`src/rtl/fp32_adder.sv`:
```
// IEEE 754 binary32 adder, round-to-nearest-even, one output register stage.
// Define FADD_DENORM_EN for full subnormal support; otherwise subnormals flush to zero.
module fp32_adder (
    input  logic        clk,
    input  logic        rst,
    input  logic        in_valid,
    input  logic [31:0] a,
    input  logic [31:0] b,
    output logic [31:0] out,
    output logic        out_valid
);
    logic [31:0] out_q, out_d;
    logic        valid_q;

    logic        sa, sb, a_nan, b_nan, a_inf, b_inf, a_zero, b_zero;
    logic [7:0]  ea, eb, e_big, e_sm, d;
    logic [23:0] ma, mb, m_big, m_sm, m_fin;
    logic        swap, s_big, rnd_up;
    logic [26:0] sm_raw, sm_shift, norm;
    logic [27:0] sum;
    logic [4:0]  lz;
    logic [9:0]  lim, shamt, e_norm, e_fin;
    logic [24:0] m_rnd;

    function automatic logic [4:0] lzc27(input logic [26:0] v);
        lzc27 = 5'd27;
        for (int i = 0; i < 27; i++)
            if (v[i]) lzc27 = 5'(26 - i);
    endfunction

    always_comb begin
        sa    = a[31];
        sb    = b[31];
        a_nan = (&a[30:23]) && (|a[22:0]);
        b_nan = (&b[30:23]) && (|b[22:0]);
        a_inf = (&a[30:23]) && !(|a[22:0]);
        b_inf = (&b[30:23]) && !(|b[22:0]);
`ifdef FADD_DENORM_EN
        // Subnormals carry hidden bit 0 and sit at exponent 1.
        a_zero = (a[30:0] == 31'd0);
        b_zero = (b[30:0] == 31'd0);
        ea     = (a[30:23] == 8'd0) ? 8'd1 : a[30:23];
        eb     = (b[30:23] == 8'd0) ? 8'd1 : b[30:23];
        ma     = {|a[30:23], a[22:0]};
        mb     = {|b[30:23], b[22:0]};
`else
        a_zero = (a[30:23] == 8'd0);
        b_zero = (b[30:23] == 8'd0);
        ea     = a[30:23];
        eb     = b[30:23];
        ma     = {1'b1, a[22:0]};
        mb     = {1'b1, b[22:0]};
`endif

        swap  = {eb, mb} > {ea, ma};
        s_big = swap ? sb : sa;
        e_big = swap ? eb : ea;
        e_sm  = swap ? ea : eb;
        m_big = swap ? mb : ma;
        m_sm  = swap ? ma : mb;
        d     = e_big - e_sm;

        // Align the smaller operand; bits shifted out collapse into the sticky position.
        sm_raw = {m_sm, 3'b000};
        if (d >= 8'd26)
            sm_shift = 27'd1;
        else
            sm_shift = (sm_raw >> d[4:0]) |
                       {26'd0, |(sm_raw & ~(27'h7FF_FFFF << d[4:0]))};

        if (sa ^ sb)
            sum = {1'b0, m_big, 3'b000} - {1'b0, sm_shift};
        else
            sum = {1'b0, m_big, 3'b000} + {1'b0, sm_shift};

        lz    = lzc27(sum[26:0]);
        lim   = {2'b00, e_big} - 10'd1;
        shamt = ({5'd0, lz} < lim) ? {5'd0, lz} : lim;
        if (sum[27]) begin
            norm   = {sum[27:2], sum[1] | sum[0]};
            e_norm = {2'b00, e_big} + 10'd1;
        end else begin
            norm   = sum[26:0] << shamt;
            e_norm = {2'b00, e_big} - shamt;
        end

        rnd_up = norm[2] & (norm[1] | norm[0] | norm[3]);
        m_rnd  = {1'b0, norm[26:3]} + {24'd0, rnd_up};
        if (m_rnd[24]) begin
            m_fin = m_rnd[24:1];
            e_fin = e_norm + 10'd1;
        end else begin
            m_fin = m_rnd[23:0];
            e_fin = e_norm;
        end

        if (a_nan)
            out_d = {a[31:23], 1'b1, a[21:0]};
        else if (b_nan)
            out_d = {b[31:23], 1'b1, b[21:0]};
        else if (a_inf && b_inf && (sa != sb))
            out_d = 32'hFFC0_0000;
        else if (a_inf)
            out_d = a;
        else if (b_inf)
            out_d = b;
        else if (a_zero && b_zero)
            out_d = {sa & sb, 31'd0};
        else if (a_zero)
            out_d = b;
        else if (b_zero)
            out_d = a;
        else if (sum == 28'd0)
            out_d = 32'h0000_0000;
        else if (e_fin >= 10'd255)
            out_d = {s_big, 8'hFF, 23'd0};
        else if (!m_fin[23])
`ifdef FADD_DENORM_EN
            out_d = {s_big, 8'h00, m_fin[22:0]};
`else
            out_d = {s_big, 31'd0};
`endif
        else
            out_d = {s_big, e_fin[7:0], m_fin[22:0]};
    end

    always_ff @(posedge clk) begin
        if (rst) begin
            out_q   <= 32'h0000_0000;
            valid_q <= 1'b0;
        end else begin
            valid_q <= in_valid;
            if (in_valid)
                out_q <= out_d;
        end
    end

    assign out       = out_q;
    assign out_valid = valid_q;
endmodule

```
`config.mk`:
```
export PLATFORM = ihp-sg13g2
export DESIGN_NAME = fp32_adder
export DESIGN_NICKNAME = d
export VERILOG_FILES = /design/src/rtl/fp32_adder.sv
export SDC_FILE = /design/constraint.sdc
export NUM_CORES = 1
export LEC_CHECK = 0
export ABC_CLOCK_PERIOD_IN_PS = 7700
export CAP_MARGIN = 20
export CORE_MARGIN = 24
export CORE_UTILIZATION = 25
export DETAILED_ROUTE_END_ITERATION = 10
export DONT_BUFFER_PORTS = 1
export PLACE_DENSITY = 0.36
export SLEW_MARGIN = 15
export SYNTH_ARGS = -nofsm -noshare
export SYNTH_HDL_FRONTEND = slang
export SYNTH_SLANG_ARGS = --single-unit
```
`constraint.sdc`:
```
create_clock -name clk -period 7.7 [get_ports clk]
set_clock_uncertainty 0.05 [all_clocks]
set_input_delay 1.155 -clock clk [delete_from_list [all_inputs] [get_ports clk]]
set_output_delay 1.155 -clock clk [all_outputs]
set_load 0.01 [all_outputs]
```
# Word-level counts from Yosys, hierarchy flattened
# Cells that the tools add are included.
# op_classes
n_eq_ne	1
bitwise_logic	9
muxes	50
shifts	3
magnitude_cmp	4
addsub	8
n_reduce_logical	17
# op_table
operator	n
32-bit 2-to-1 mux	9
5-bit 2-to-1 mux	26
31-bit 2-to-1 mux	2
27-bit 2-to-1 mux	2
23-bit 2-to-1 mux	2
23-bit OR reduction	2
32-bit greater-than comparator	1
10-bit 2-to-1 mux	3
27-bit by 27-bit adder with 28-bit output	1
28-bit logical NOT	1
28-bit 2-to-1 mux	1
27-bit by 27-bit subtractor with 28-bit output	1
27-bit bitwise AND	1
27-bit inverter	1
27-bit by 1-bit bitwise OR with 27-bit output	1
27-bit OR reduction	1
27-bit by 10-bit << shifter with 27-bit output	1
27-bit by 5-bit << shifter with 27-bit output, first input constant	1
27-bit by 5-bit right shift with 27-bit output	1
24-bit by 1-bit adder with 25-bit output	1
24-bit 2-to-1 mux	1
8-bit logical NOT	2
8-bit 2-to-1 mux	2
8-bit AND reduction	2
15 further kinds	26
# totals
word_cells	94
register_bits	33
output_inout_bits	33
input_bits	67

# Depth between registers and ports, before layout
# Gate-level depths: netlist of run 1.
# depth
depth_word	58
depth_mapped	63

# Worst setup path before layout of run 1
# Ideal clock, no wire load.
# synth_path
kind	input to register
start	in b[25]
end	reg out_q[23] (netlist: out[23])
cell_stages	57
path_slack_ns	-0.199
t_arrival_ns	7.711
path_buffers	21
t_required_ns	7.512
setup_ns	0.138
path_cell_list	buf_4 -> xor2_1 -> buf_2 -> nor2_2 -> nand3_1 -> buf_4 -> nor4_2 -> a221oi_1 -> nor4_2 -> buf_8 -> a221oi_1 -> a221oi_1 -> buf_4 -> mux2_1 -> buf_8 -> nor3_2 -> buf_4 -> o21ai_1 -> (+21 left out) -> nand3_1 -> a221oi_1 -> or2_1 -> and2_1 -> buf_4 -> a21oi_1 -> nor4_2 -> and3_1 -> buf_4 -> nand4_1 -> buf_4 -> or3_1 -> buf_4 -> a21oi_2 -> o21ai_1 -> buf_4 -> nor2b_2 -> a221oi_1
# synth_via
elab_chain_cells	58
word_cells_on_any_way	80
cone_classes	add/sub: 8; order compare: 4; shift: 3; mux: 49; bitwise: 7; reduce/logical: 9
# synth_rtl
item	line_no	text
from (decl)	8	input logic [31:0] b,
32-bit greater-than comparator	55	swap = {eb, mb} > {ea, ma};
8-bit 2-to-1 mux, on equally long branches	57, 58	
8-bit subtractor	61	d = e_big - e_sm;
27-bit by 5-bit << shifter with 27-bit output	69	{26'd0, |(sm_raw & ~(27'h7FF_FFFF << d[4:0]))};
27-bit inverter	69	
27-bit bitwise AND	69	
27-bit OR reduction	69	
27-bit by 1-bit bitwise OR with 27-bit output	68	sm_shift = (sm_raw >> d[4:0]) |
(+42 left out)	n/a	
32-bit 2-to-1 mux	111	else if (b_zero)
32-bit 2-to-1 mux	109	else if (a_zero)
32-bit 2-to-1 mux	107	else if (a_zero && b_zero)
32-bit 2-to-1 mux	105	else if (b_inf)
32-bit 2-to-1 mux	103	else if (a_inf)
32-bit 2-to-1 mux	101	else if (a_inf && b_inf && (sa != sb))
32-bit 2-to-1 mux *	99	else if (b_nan)
32-bit 2-to-1 mux *	97	if (a_nan)
to (signal assigned)	134	out_q <= out_d;
to (decl)	12	logic [31:0] out_q, out_d;
# Every way passes the cells marked *; elsewhere a longest branch is shown, timed or not.
# A chain may end at the register's enable or synchronous reset.

# Worst setup path after layout of run 1
# layout_path
start	in a[21]
end	reg out_q[3] (netlist: out[3])
# layout_via
elab_chain_cells	58
word_cells_on_any_way	79
cone_classes	add/sub: 8; order compare: 4; shift: 3; mux: 49; bitwise: 7; reduce/logical: 8
# layout_rtl
item	line_no	text
from (decl)	7	input logic [31:0] a,
32-bit greater-than comparator	55	
8-bit 2-to-1 mux, on equally long branches	57, 58	
8-bit subtractor	61	
27-bit by 5-bit << shifter with 27-bit output	69	
27-bit inverter	69	
27-bit bitwise AND	69	
27-bit OR reduction	69	
27-bit by 1-bit bitwise OR with 27-bit output	68	
(+42 left out)	n/a	
32-bit 2-to-1 mux	111	
32-bit 2-to-1 mux	109	
32-bit 2-to-1 mux	107	
32-bit 2-to-1 mux	105	
32-bit 2-to-1 mux	103	
32-bit 2-to-1 mux	101	
32-bit 2-to-1 mux	99	
32-bit 2-to-1 mux *	97	
# Marked as above.

==> results.json, run 1 <==
{
  "status": "finished, violations left",
  "violations": "negative setup slack",
  "synth_ff_type": "dfrbpq_1",
  "path_clk_slew_ns": 0.02,
  "area_growth_pct": 26.59,
  "setup_ws_ns": -0.9639,
  "hp-class": "register to register",
  "yosys_warnings": 1,
  "tightest_slew_ns": 0.5828,
  "crit_type": "input port to register",
  "finalCritPeriodShare_pct": 112.5,
  "start_kind": "input port",
  "clock_path_buffers": 2,
  "final_layout_size_suffix_gt1_share_pct": 9.922,
  "tapcell.inserted": 0,
  "antenna_found_initial": 1,
  "fin_crit_ns": 8.664,
  "io_pins": 100,
  "powerDensity_nw_per_um2": 78.93,
  "dp_hpwl_um": 104900,
  "maxSlewViolCount": 0,
  "root_buffer": "buf_16",
  "arrival_ns": 8.65,
  "synth-seq-cells": 33,
  "routabilityCongestion": 0.5452,
  "diodes": 0,
  "holdWs_ns": 0.3099,
  "post_synth.cell_area_avg_um2": 10.70,
  "holdBufCountCts": 0,
  "synthCells": 2697,
  "dr.first_iter.drc_count": 1845,
  "p_leak_nw": 4962,
  "drv_fanout": 0,
  "final_util_pct": 31.99,
  "ctsHtreeMaxLevel": 3,
  "cts_num_sinks": 33,
  "n_fill_cell": 8085,
  "crit_required_ns": 7.68,
  "max_stage_delay_ns": 0.32,
  "via_count": 23350,
  "numCtsBuffers": 9,
  "fmax_ghz": 0.1154,
  "hold_viol": 0,
  "setup_violations": 31,
  "metal2_length_um": 57150,
  "core_um2": 114200,
  "nNetsFinal": 3640,
  "grt_max_degree": 61,
  "drc": 0,
  "wl_metal4_um": 9109,
  "via_per_inst": 6.526,
  "synth_area_um2": 28850,
  "critical_path.most_common_cell": "buf_1",
  "critPathMaxFanout": 8,
  "start_util_pct": 25.27,
  "cap_violations": 0,
  "highest_layer": "Metal5",
  "port_buffers": 0,
  "die_h_um": 387.7,
  "grt_usage_pct": 10.42,
  "grt_pass1_vias": 22870,
  "tritoncts": "built",
  "wl_um": 122900,
  "peakVddDrop_mv": 1.433,
  "cp_slowest_cell": "a221oi_1",
  "wl_per_cell_um": 34.33,
  "ys_seq_area_share_pct": 5.604,
  "ant_nets": 0,
  "slew_headroom_pct": 76.76,
  "ys_types": 41,
  "worstSkewPairLatency_ns": 0.17,
  "grt_pass1_wl_um": 176600,
  "wl_metal3_um": 56130,
  "grt_setup_unrepaired": "true",
  "overflow": 0,
  "die_w_um": 387.7,
  "cp-end-kind": "register",
  "rows": 89,
  "first_pass_iters": 5,
  "dieArea_um2": 150300
}
## per-layer routing
metal   up-vias  GRT usage [%]
Metal5        -         0.1113
Metal4       32          1.138
Metal3     1078          17.22
Metal2    10960          23.94
Metal1    11280              -
## cells by family after synthesis
kind of cell           share of synthesized area, %
AO/OA/AOI/OAI                                 27.77
flip-flops                                    5.604
multiplexers                                  8.484
buffers and inverters                         15.35
other                                       0.02516
AND/OR/NAND/NOR                               37.28
XOR/XNOR                                      5.484
## path summary, 6_finish.rpt
kind                         from                    to  slack, ns  cells past startpoint
max                         a[21]   out[3]$_SDFFE_PP0P_      -0.96                     67
min          out[28]$_SDFFE_PP0P_  out[28]$_SDFFE_PP0P_       0.31                      2
max reg2reg   out[0]$_SDFFE_PP0P_   out[0]$_SDFFE_PP0P_       6.69                      4
min reg2reg  out[28]$_SDFFE_PP0P_  out[28]$_SDFFE_PP0P_       0.31                      2
## cell usage in the layout (no fill, tap or decap), drive strengths merged, types with 94 or more instances in the layout
master and instances:
inv 100, nand3 94, nand2 268, a22oi 97, a21oi 216, nor2 238, mux2 97, a221oi 120
o21ai 251, buf 1251
## power breakdown
group	internal [W]	switching (W)	total, W
Sequential	0.000278	0.0000320	0.000310
Combinational	0.00105	0.00127	0.00232
Clock	0.000172	0.0000769	0.000254
Total	0.00150	0.00138	0.00288
## sequential cells by signal (all words and copies together) (netlist names)
register,cells
out_valid,1
out,32
## layout make-up
cell class              count  area, um2  area share, %
inverters                  93      508.0          1.391
multi-input cells        2161      23100          63.24
repair buffers           1242      10620          29.07
clock buffers               9      408.2          1.118
clock inverters             7      38.10         0.1043
tie cells                  33      239.5         0.6557
flip-flops and latches     33       1617          4.426
## synth_stat cells, types with 33 or more instances
cell / count / share of area, %
nand2b_1: 70 / 2.2
o21ai_1: 251 / 7.9
mux2_1: 96 / 6.0
buf_1: 231 / 5.8
a22oi_1: 97 / 3.6
dfrbpq_1: 33 / 5.6
xor2_1: 39 / 2.0
xnor2_1: 70 / 3.5
nand4_1: 52 / 2.0
a21oi_1: 211 / 6.6
nand2_1: 264 / 6.6
buf_2: 102 / 3.2
nor2b_1: 43 / 1.4
a221oi_1: 120 / 6.0
nand3_1: 94 / 3.0
nor3_1: 83 / 2.6
nor4_1: 53 / 2.0
inv_1: 92 / 1.7
and3_1: 36 / 1.6
and2_1: 86 / 2.7
nor2_1: 235 / 5.9
or2_1: 43 / 1.4
buf_4: 57 / 2.9
a21o_1: 75 / 3.3
## per-stage QoR
| stage | worst slack [ns] | cells | TNS [ns] | cell area, um2 | power (W) |
|---|---|---|---|---|---|
| after CTS | -0.7482 | 3525 | -22.33 | 35840 | 0.002799 |
| after global routing | -1.337 | 3578 | -40.41 | 36520 | 0.003092 |
| after global placement | -1.552 | 3390 | -44.47 | 34070 | 0.002452 |
| after floorplan | -0.007957 | 2729 | -0.007957 | 29430 | 0.001622 |
| final | -0.9639 | 3578 | -27.61 | 36520 | 0.002883 |
| after detailed placement | -1.519 | 3390 | -44.29 | 34070 | 0.002450 |
## critical path, delay by kind of cell
kind	cells	cell delay, ns
buf+inv	31	2.75
simple gates	18	2.32
compound gates	17	2.31
xor+xnor	1	0.07
## timing repair
action	in CTS	in global routing
pin swaps	101	96
gates resized for setup	80	47
setup endpoints to repair	31	31
setup buffers	122	63
Note: power is estimated with default switching activity, not from simulation.
==> inputs of run 2 (changes only) <==
Settings changed: GPL_TIMING_DRIVEN from default to 0.
==> results.json, run 2 (synthesis results as in run 1) <==
{
  "start_util_pct": 25.27,
  "crit_family": "buffers and inverters",
  "port_buffers": 0,
  "drc": 0,
  "crit_required_ns": 7.62,
  "dp_hpwl_um": 112200,
  "first_pass_iters": 5,
  "finalCritPeriodShare_pct": 123.6,
  "nNetsFinal": 3218,
  "final_util_pct": 30.28,
  "hold_viol": 0,
  "wl_um": 134200,
  "path_clk_slew_ns": 0.02,
  "wl_per_cell_um": 42.53,
  "clock_path_buffers": 2,
  "fin_crit_ns": 9.514,
  "setup_violations": 31,
  "cp_slowest_cell": "a221oi_1",
  "root_buffer": "buf_16",
  "drv_fanout": 0,
  "p_leak_nw": 5070,
  "wl_metal4_um": 10180,
  "violations": "negative setup slack",
  "area_growth_pct": 19.83,
  "dr.first_iter.drc_count": 1757,
  "crit_type": "input port to register",
  "fin_cells": 3156,
  "via_per_inst": 7.158,
  "tightest_slew_ns": 0.6311,
  "routabilityCongestion": 0.5196,
  "dieArea_um2": 150300,
  "grt_usage_pct": 11.34,
  "peakVddDrop_mv": 1.845,
  "final_area_um2": 34570,
  "worstSkewPairLatency_ns": 0.16,
  "setup_ws_ns": -1.814,
  "final_cell_mix": "buf_1 (523), o21ai_1 (251), nand2_1 (242)",
  "finalPower_w": 0.002906,
  "critPathMaxFanout": 8,
  "powerDensity_nw_per_um2": 84.04,
  "hp-class": "register to register",
  "fmax_ghz": 0.1051,
  "tapcell.inserted": 0,
  "highest_layer": "Metal5",
  "metal2_length_um": 61130,
  "diodes": 0,
  "slew_headroom_pct": 74.83,
  "wl_metal3_um": 62240,
  "ctsHtreeMaxLevel": 3,
  "numCtsBuffers": 9,
  "grt_pass1_wl_um": 187300,
  "via_count": 22590,
  "maxSlewViolCount": 0,
  "antenna_found_initial": 2,
  "reg2reg_slack_ns": 6.73,
  "placement.cell_area_um2": 30460,
  "io_pins": 100,
  "holdBufCountCts": 0,
  "rows": 89,
  "critical_path.most_common_cell": "buf_1",
  "critPathBufInv": 31,
  "cts_num_sinks": 33,
  "final_layout_size_suffix_gt1_share_pct": 13.56,
  "final_common_cell": "buf_1",
  "ant_nets": 0,
  "core_um2": 114200,
  "cap_violations": 0,
  "largest_reg_flops": 32,
  "overflow": 0,
  "die_h_um": 387.7,
  "arrival_ns": 9.43,
  "status": "finished, violations left",
  "cp-end-kind": "register",
  "grt_max_degree": 9,
  "grt_setup_unrepaired": "true",
  "tritoncts": "built",
  "start_kind": "input port",
  "max_stage_delay_ns": 0.33,
  "die_w_um": 387.7,
  "placed_cells": 2872,
  "grt_pass1_vias": 22200
}
[run 2: cell types whose count changed in the layout (fill, tap and decap cells not counted), moves of 7 or more]
cell,delta
a21oi_1,-9
a21oi_2,+9
buf_1,-473
buf_16,+17
buf_2,-7
buf_4,+31
buf_8,+10
[run 2: repair_timing]
action / in CTS / in global routing
gates resized for setup: 231 / 49
pin swaps: 124 / 78
setup buffers: 241 / 57
cloned: 0 / 0
endpoints found under the setup margin: 32 / 32
[run 2: area by class of cell]
class / count / area, um2
plain buffers: 392 / 4331
repair buffers: 428 / 4246
tie cells: 33 / 239.5
fillers: 8231 / 79590
clock inverters: 7 / 38.10
multi-input cells: 2161 / 23190
clock buffers: 9 / 408.2
inverters: 93 / 508.0
flip-flops and latches: 33 / 1617
[run 2: worst paths after layout]
| path | from | end | cells after the start |
|---|---|---|---|
| worst max-delay path | a[15] | out[3]$_SDFFE_PP0P_ | 67 |
| worst min-delay path | out[28]$_SDFFE_PP0P_ | out[28]$_SDFFE_PP0P_ | 2 |
| worst max register to register | out[0]$_SDFFE_PP0P_ | out[0]$_SDFFE_PP0P_ | 4 |
| worst min register to register | out[28]$_SDFFE_PP0P_ | out[28]$_SDFFE_PP0P_ | 2 |
[run 2: per-layer routing]
metal | up-vias | GRT usage, %
Metal1 | 10440 | -
Metal2 | 11040 | 25.77
Metal3 | 1080 | 18.98
Metal4 | 34 | 1.180
Metal5 | - | 0.1476
[run 2: metrics by stage]
stage / setup WS, ns / hold slack [ns] / TNS, ns
after CTS: -1.625 / 0.3274 / -47.71
after global placement: -2.826 / 0.3222 / -82.73
after floorplan: -0.007957 / 0.2765 / -0.007957
final: -1.814 / 0.3111 / -53.44
after global routing: -2.209 / 0.3402 / -65.04
after detailed placement: -4.294 / 0.3139 / -128.23
[run 2: where the power goes]
part	switching [W]	internal [W]	total, W
registers	0.0000377	0.000278	0.000316
clock network	0.0000711	0.000172	0.000248
logic	0.00137	0.000975	0.00234
total	0.00147	0.00143	0.00291
[run 2: tightest hold or removal path, delay by kind of cell, from the launching register on]
kind           cells  cell delay [ns]
flip-flops         1             0.20
AO/OA/AOI/OAI      2             0.13
==> inputs of run 3 (changes only) <==
Settings changed: CORE_UTILIZATION 25 to 55, PLACE_DENSITY 0.36 to 0.7.
==> results.json, run 3 (synthesis results as in run 1) <==
{
  "fin_crit_ns": 9.077,
  "start_util_pct": 56.50,
  "placement.cell_area_um2": 30460,
  "peakVddDrop_mv": 2.322,
  "io_pins": 100,
  "p_leak_nw": 1207,
  "arrival_ns": 9.04,
  "n_fill_cell": 2747,
  "routabilityCongestion": 0.5903,
  "wl_metal3_um": 48960,
  "ctsHtreeMaxLevel": 3,
  "dieArea_um2": 76750,
  "switchingPower_w": 0.001423,
  "grt_setup_unrepaired": "true",
  "drc": 0,
  "via_per_inst": 7.529,
  "first_pass_iters": 5,
  "setup_ws_ns": -1.377,
  "hp-start": "out[30]$_SDFFE_PP0P_",
  "metal2_length_um": 42230,
  "cp_slowest_cell": "a221oi_1",
  "nNetsFinal": 3309,
  "final_area_um2": 35090,
  "overflow": 0,
  "start_kind": "input port",
  "cts_num_sinks": 33,
  "finalPower_w": 0.002795,
  "diodes": 0,
  "dr.first_iter.drc_count": 3147,
  "grt_pass1_vias": 21850,
  "powerDensity_nw_per_um2": 79.65,
  "finalCritPeriodShare_pct": 117.9,
  "final_util_pct": 68.72,
  "numCtsBuffers": 9,
  "maxSlewViolCount": 0,
  "swShare_pct": 50.92,
  "seqPwrFrac_pct": 11.1,
  "rows": 59,
  "final_cell_mix": "buf_1 (600), o21ai_1 (251), nand2_1 (237)",
  "tapcell.inserted": 0,
  "combPwrFrac_pct": 83.7,
  "grt_max_degree": 9,
  "hold_viol": 0,
  "slew_headroom_pct": 73.69,
  "tightest_slew_ns": 0.6597,
  "critPathMaxFanout": 8,
  "wl_um": 112000,
  "crit_type": "input port to register",
  "root_buffer": "buf_8",
  "drv_fanout": 0,
  "dp_slack_ns": -3.381,
  "worstSkewPairLatency_ns": 0.17,
  "wl_metal4_um": 19100,
  "hp-class": "register to register",
  "violations": "negative setup slack",
  "area_growth_pct": 21.61,
  "wl_per_cell_um": 34.49,
  "status": "finished, violations left",
  "setup_violations": 31,
  "fmax_ghz": 0.1102,
  "cap_violations": 0,
  "ant_nets": 0,
  "timing.rr.start": "out[0]$_SDFFE_PP0P_",
  "final_common_cell": "buf_1",
  "port_buffers": 0,
  "die_w_um": 277.0,
  "die_h_um": 277.0,
  "grt_usage_pct": 18.20,
  "clock_path_buffers": 2,
  "via_count": 24450,
  "core_um2": 51060,
  "startpoint": "b[28]",
  "grt_pass1_wl_um": 160800,
  "critical_path.most_common_cell": "buf_2",
  "path_clk_slew_ns": 0.03,
  "max_stage_delay_ns": 0.29,
  "largest_reg_flops": 32,
  "tritoncts": "built",
  "power.internal_w": 0.001370,
  "crit_required_ns": 7.66,
  "dp_hpwl_um": 86830,
  "p_clk_share_pct": 5.2,
  "cp-end-kind": "register",
  "final_layout_size_suffix_gt1_share_pct": 13.89,
  "antenna_found_initial": 0
}
[run 3: routing by layer]
layer | global-route usage [%] | part of all wire, %
Metal5 | 0.4344 | 1.5
Metal3 | 29.13 | 44
Metal2 | 40.29 | 38
Metal4 | 4.444 | 17
[run 3: cell type report]
type                            count  area, um2  share of cell area (%)
Inverter                           93      513.5                   1.463
Sequential cell                    33       1617                   4.607
Clock inverter                      7      38.10                  0.1086
Timing Repair Buffer              527       4926                   14.04
Clock buffer                        9      212.3                  0.6050
Buffer                            384       4300                   12.26
Tie cell                           33      239.5                  0.6826
Multi-Input combinational cell   2161      23240                   66.24
[run 3: path summary, 6_finish.rpt]
| path | endpoint | slack, ns | cells after the start |
|---|---|---|---|
| max | out[3]$_SDFFE_PP0P_ | -1.38 | 65 |
| min | out[30]$_SDFFE_PP0P_ | 0.31 | 2 |
| max reg2reg | out[0]$_SDFFE_PP0P_ | 6.74 | 4 |
| min reg2reg | out[30]$_SDFFE_PP0P_ | 0.31 | 2 |
[run 3: what timing repair did]
item	CTS	global route
gates cloned	0	0
pin swaps	145	136
hold buffers	0	0
resized for setup	231	89
setup buffers	303	120
setup endpoints to repair	32	32
[run 3: worst max-delay path: cells and delay by family]
kind	cells	cell delay [ns]
AO/OA/AOI/OAI	13	2.04
multiplexers	1	0.20
XOR/XNOR	1	0.10
buffers and inverters	29	3.15
AND/OR/NAND/NOR	21	2.35
[run 3: power groups by stage]
stage	Sequential, W	Clock [W]	Combinational [W]
global route	0.000314	0.000151	0.00245
detailed placement	0.000313	0	0.00182
finish	0.000311	0.000146	0.00234
CTS	0.000311	0.000144	0.00210
global placement	0.000313	0	0.00175
floorplan	0.000296	0	0.00133
[run 3: metrics by stage]
| step | std cells | setup TNS, ns | hold slack [ns] |
|---|---|---|---|
| after floorplan | 2729 | -0.007957 | 0.2765 |
| after global placement | 2729 | -56.61 | 0.3118 |
| after detailed placement | 2872 | -100.03 | 0.3158 |
| after CTS | 3169 | -30.99 | 0.3248 |
| after global routing | 3247 | -50.71 | 0.3310 |
| final | 3247 | -40.13 | 0.3128 |
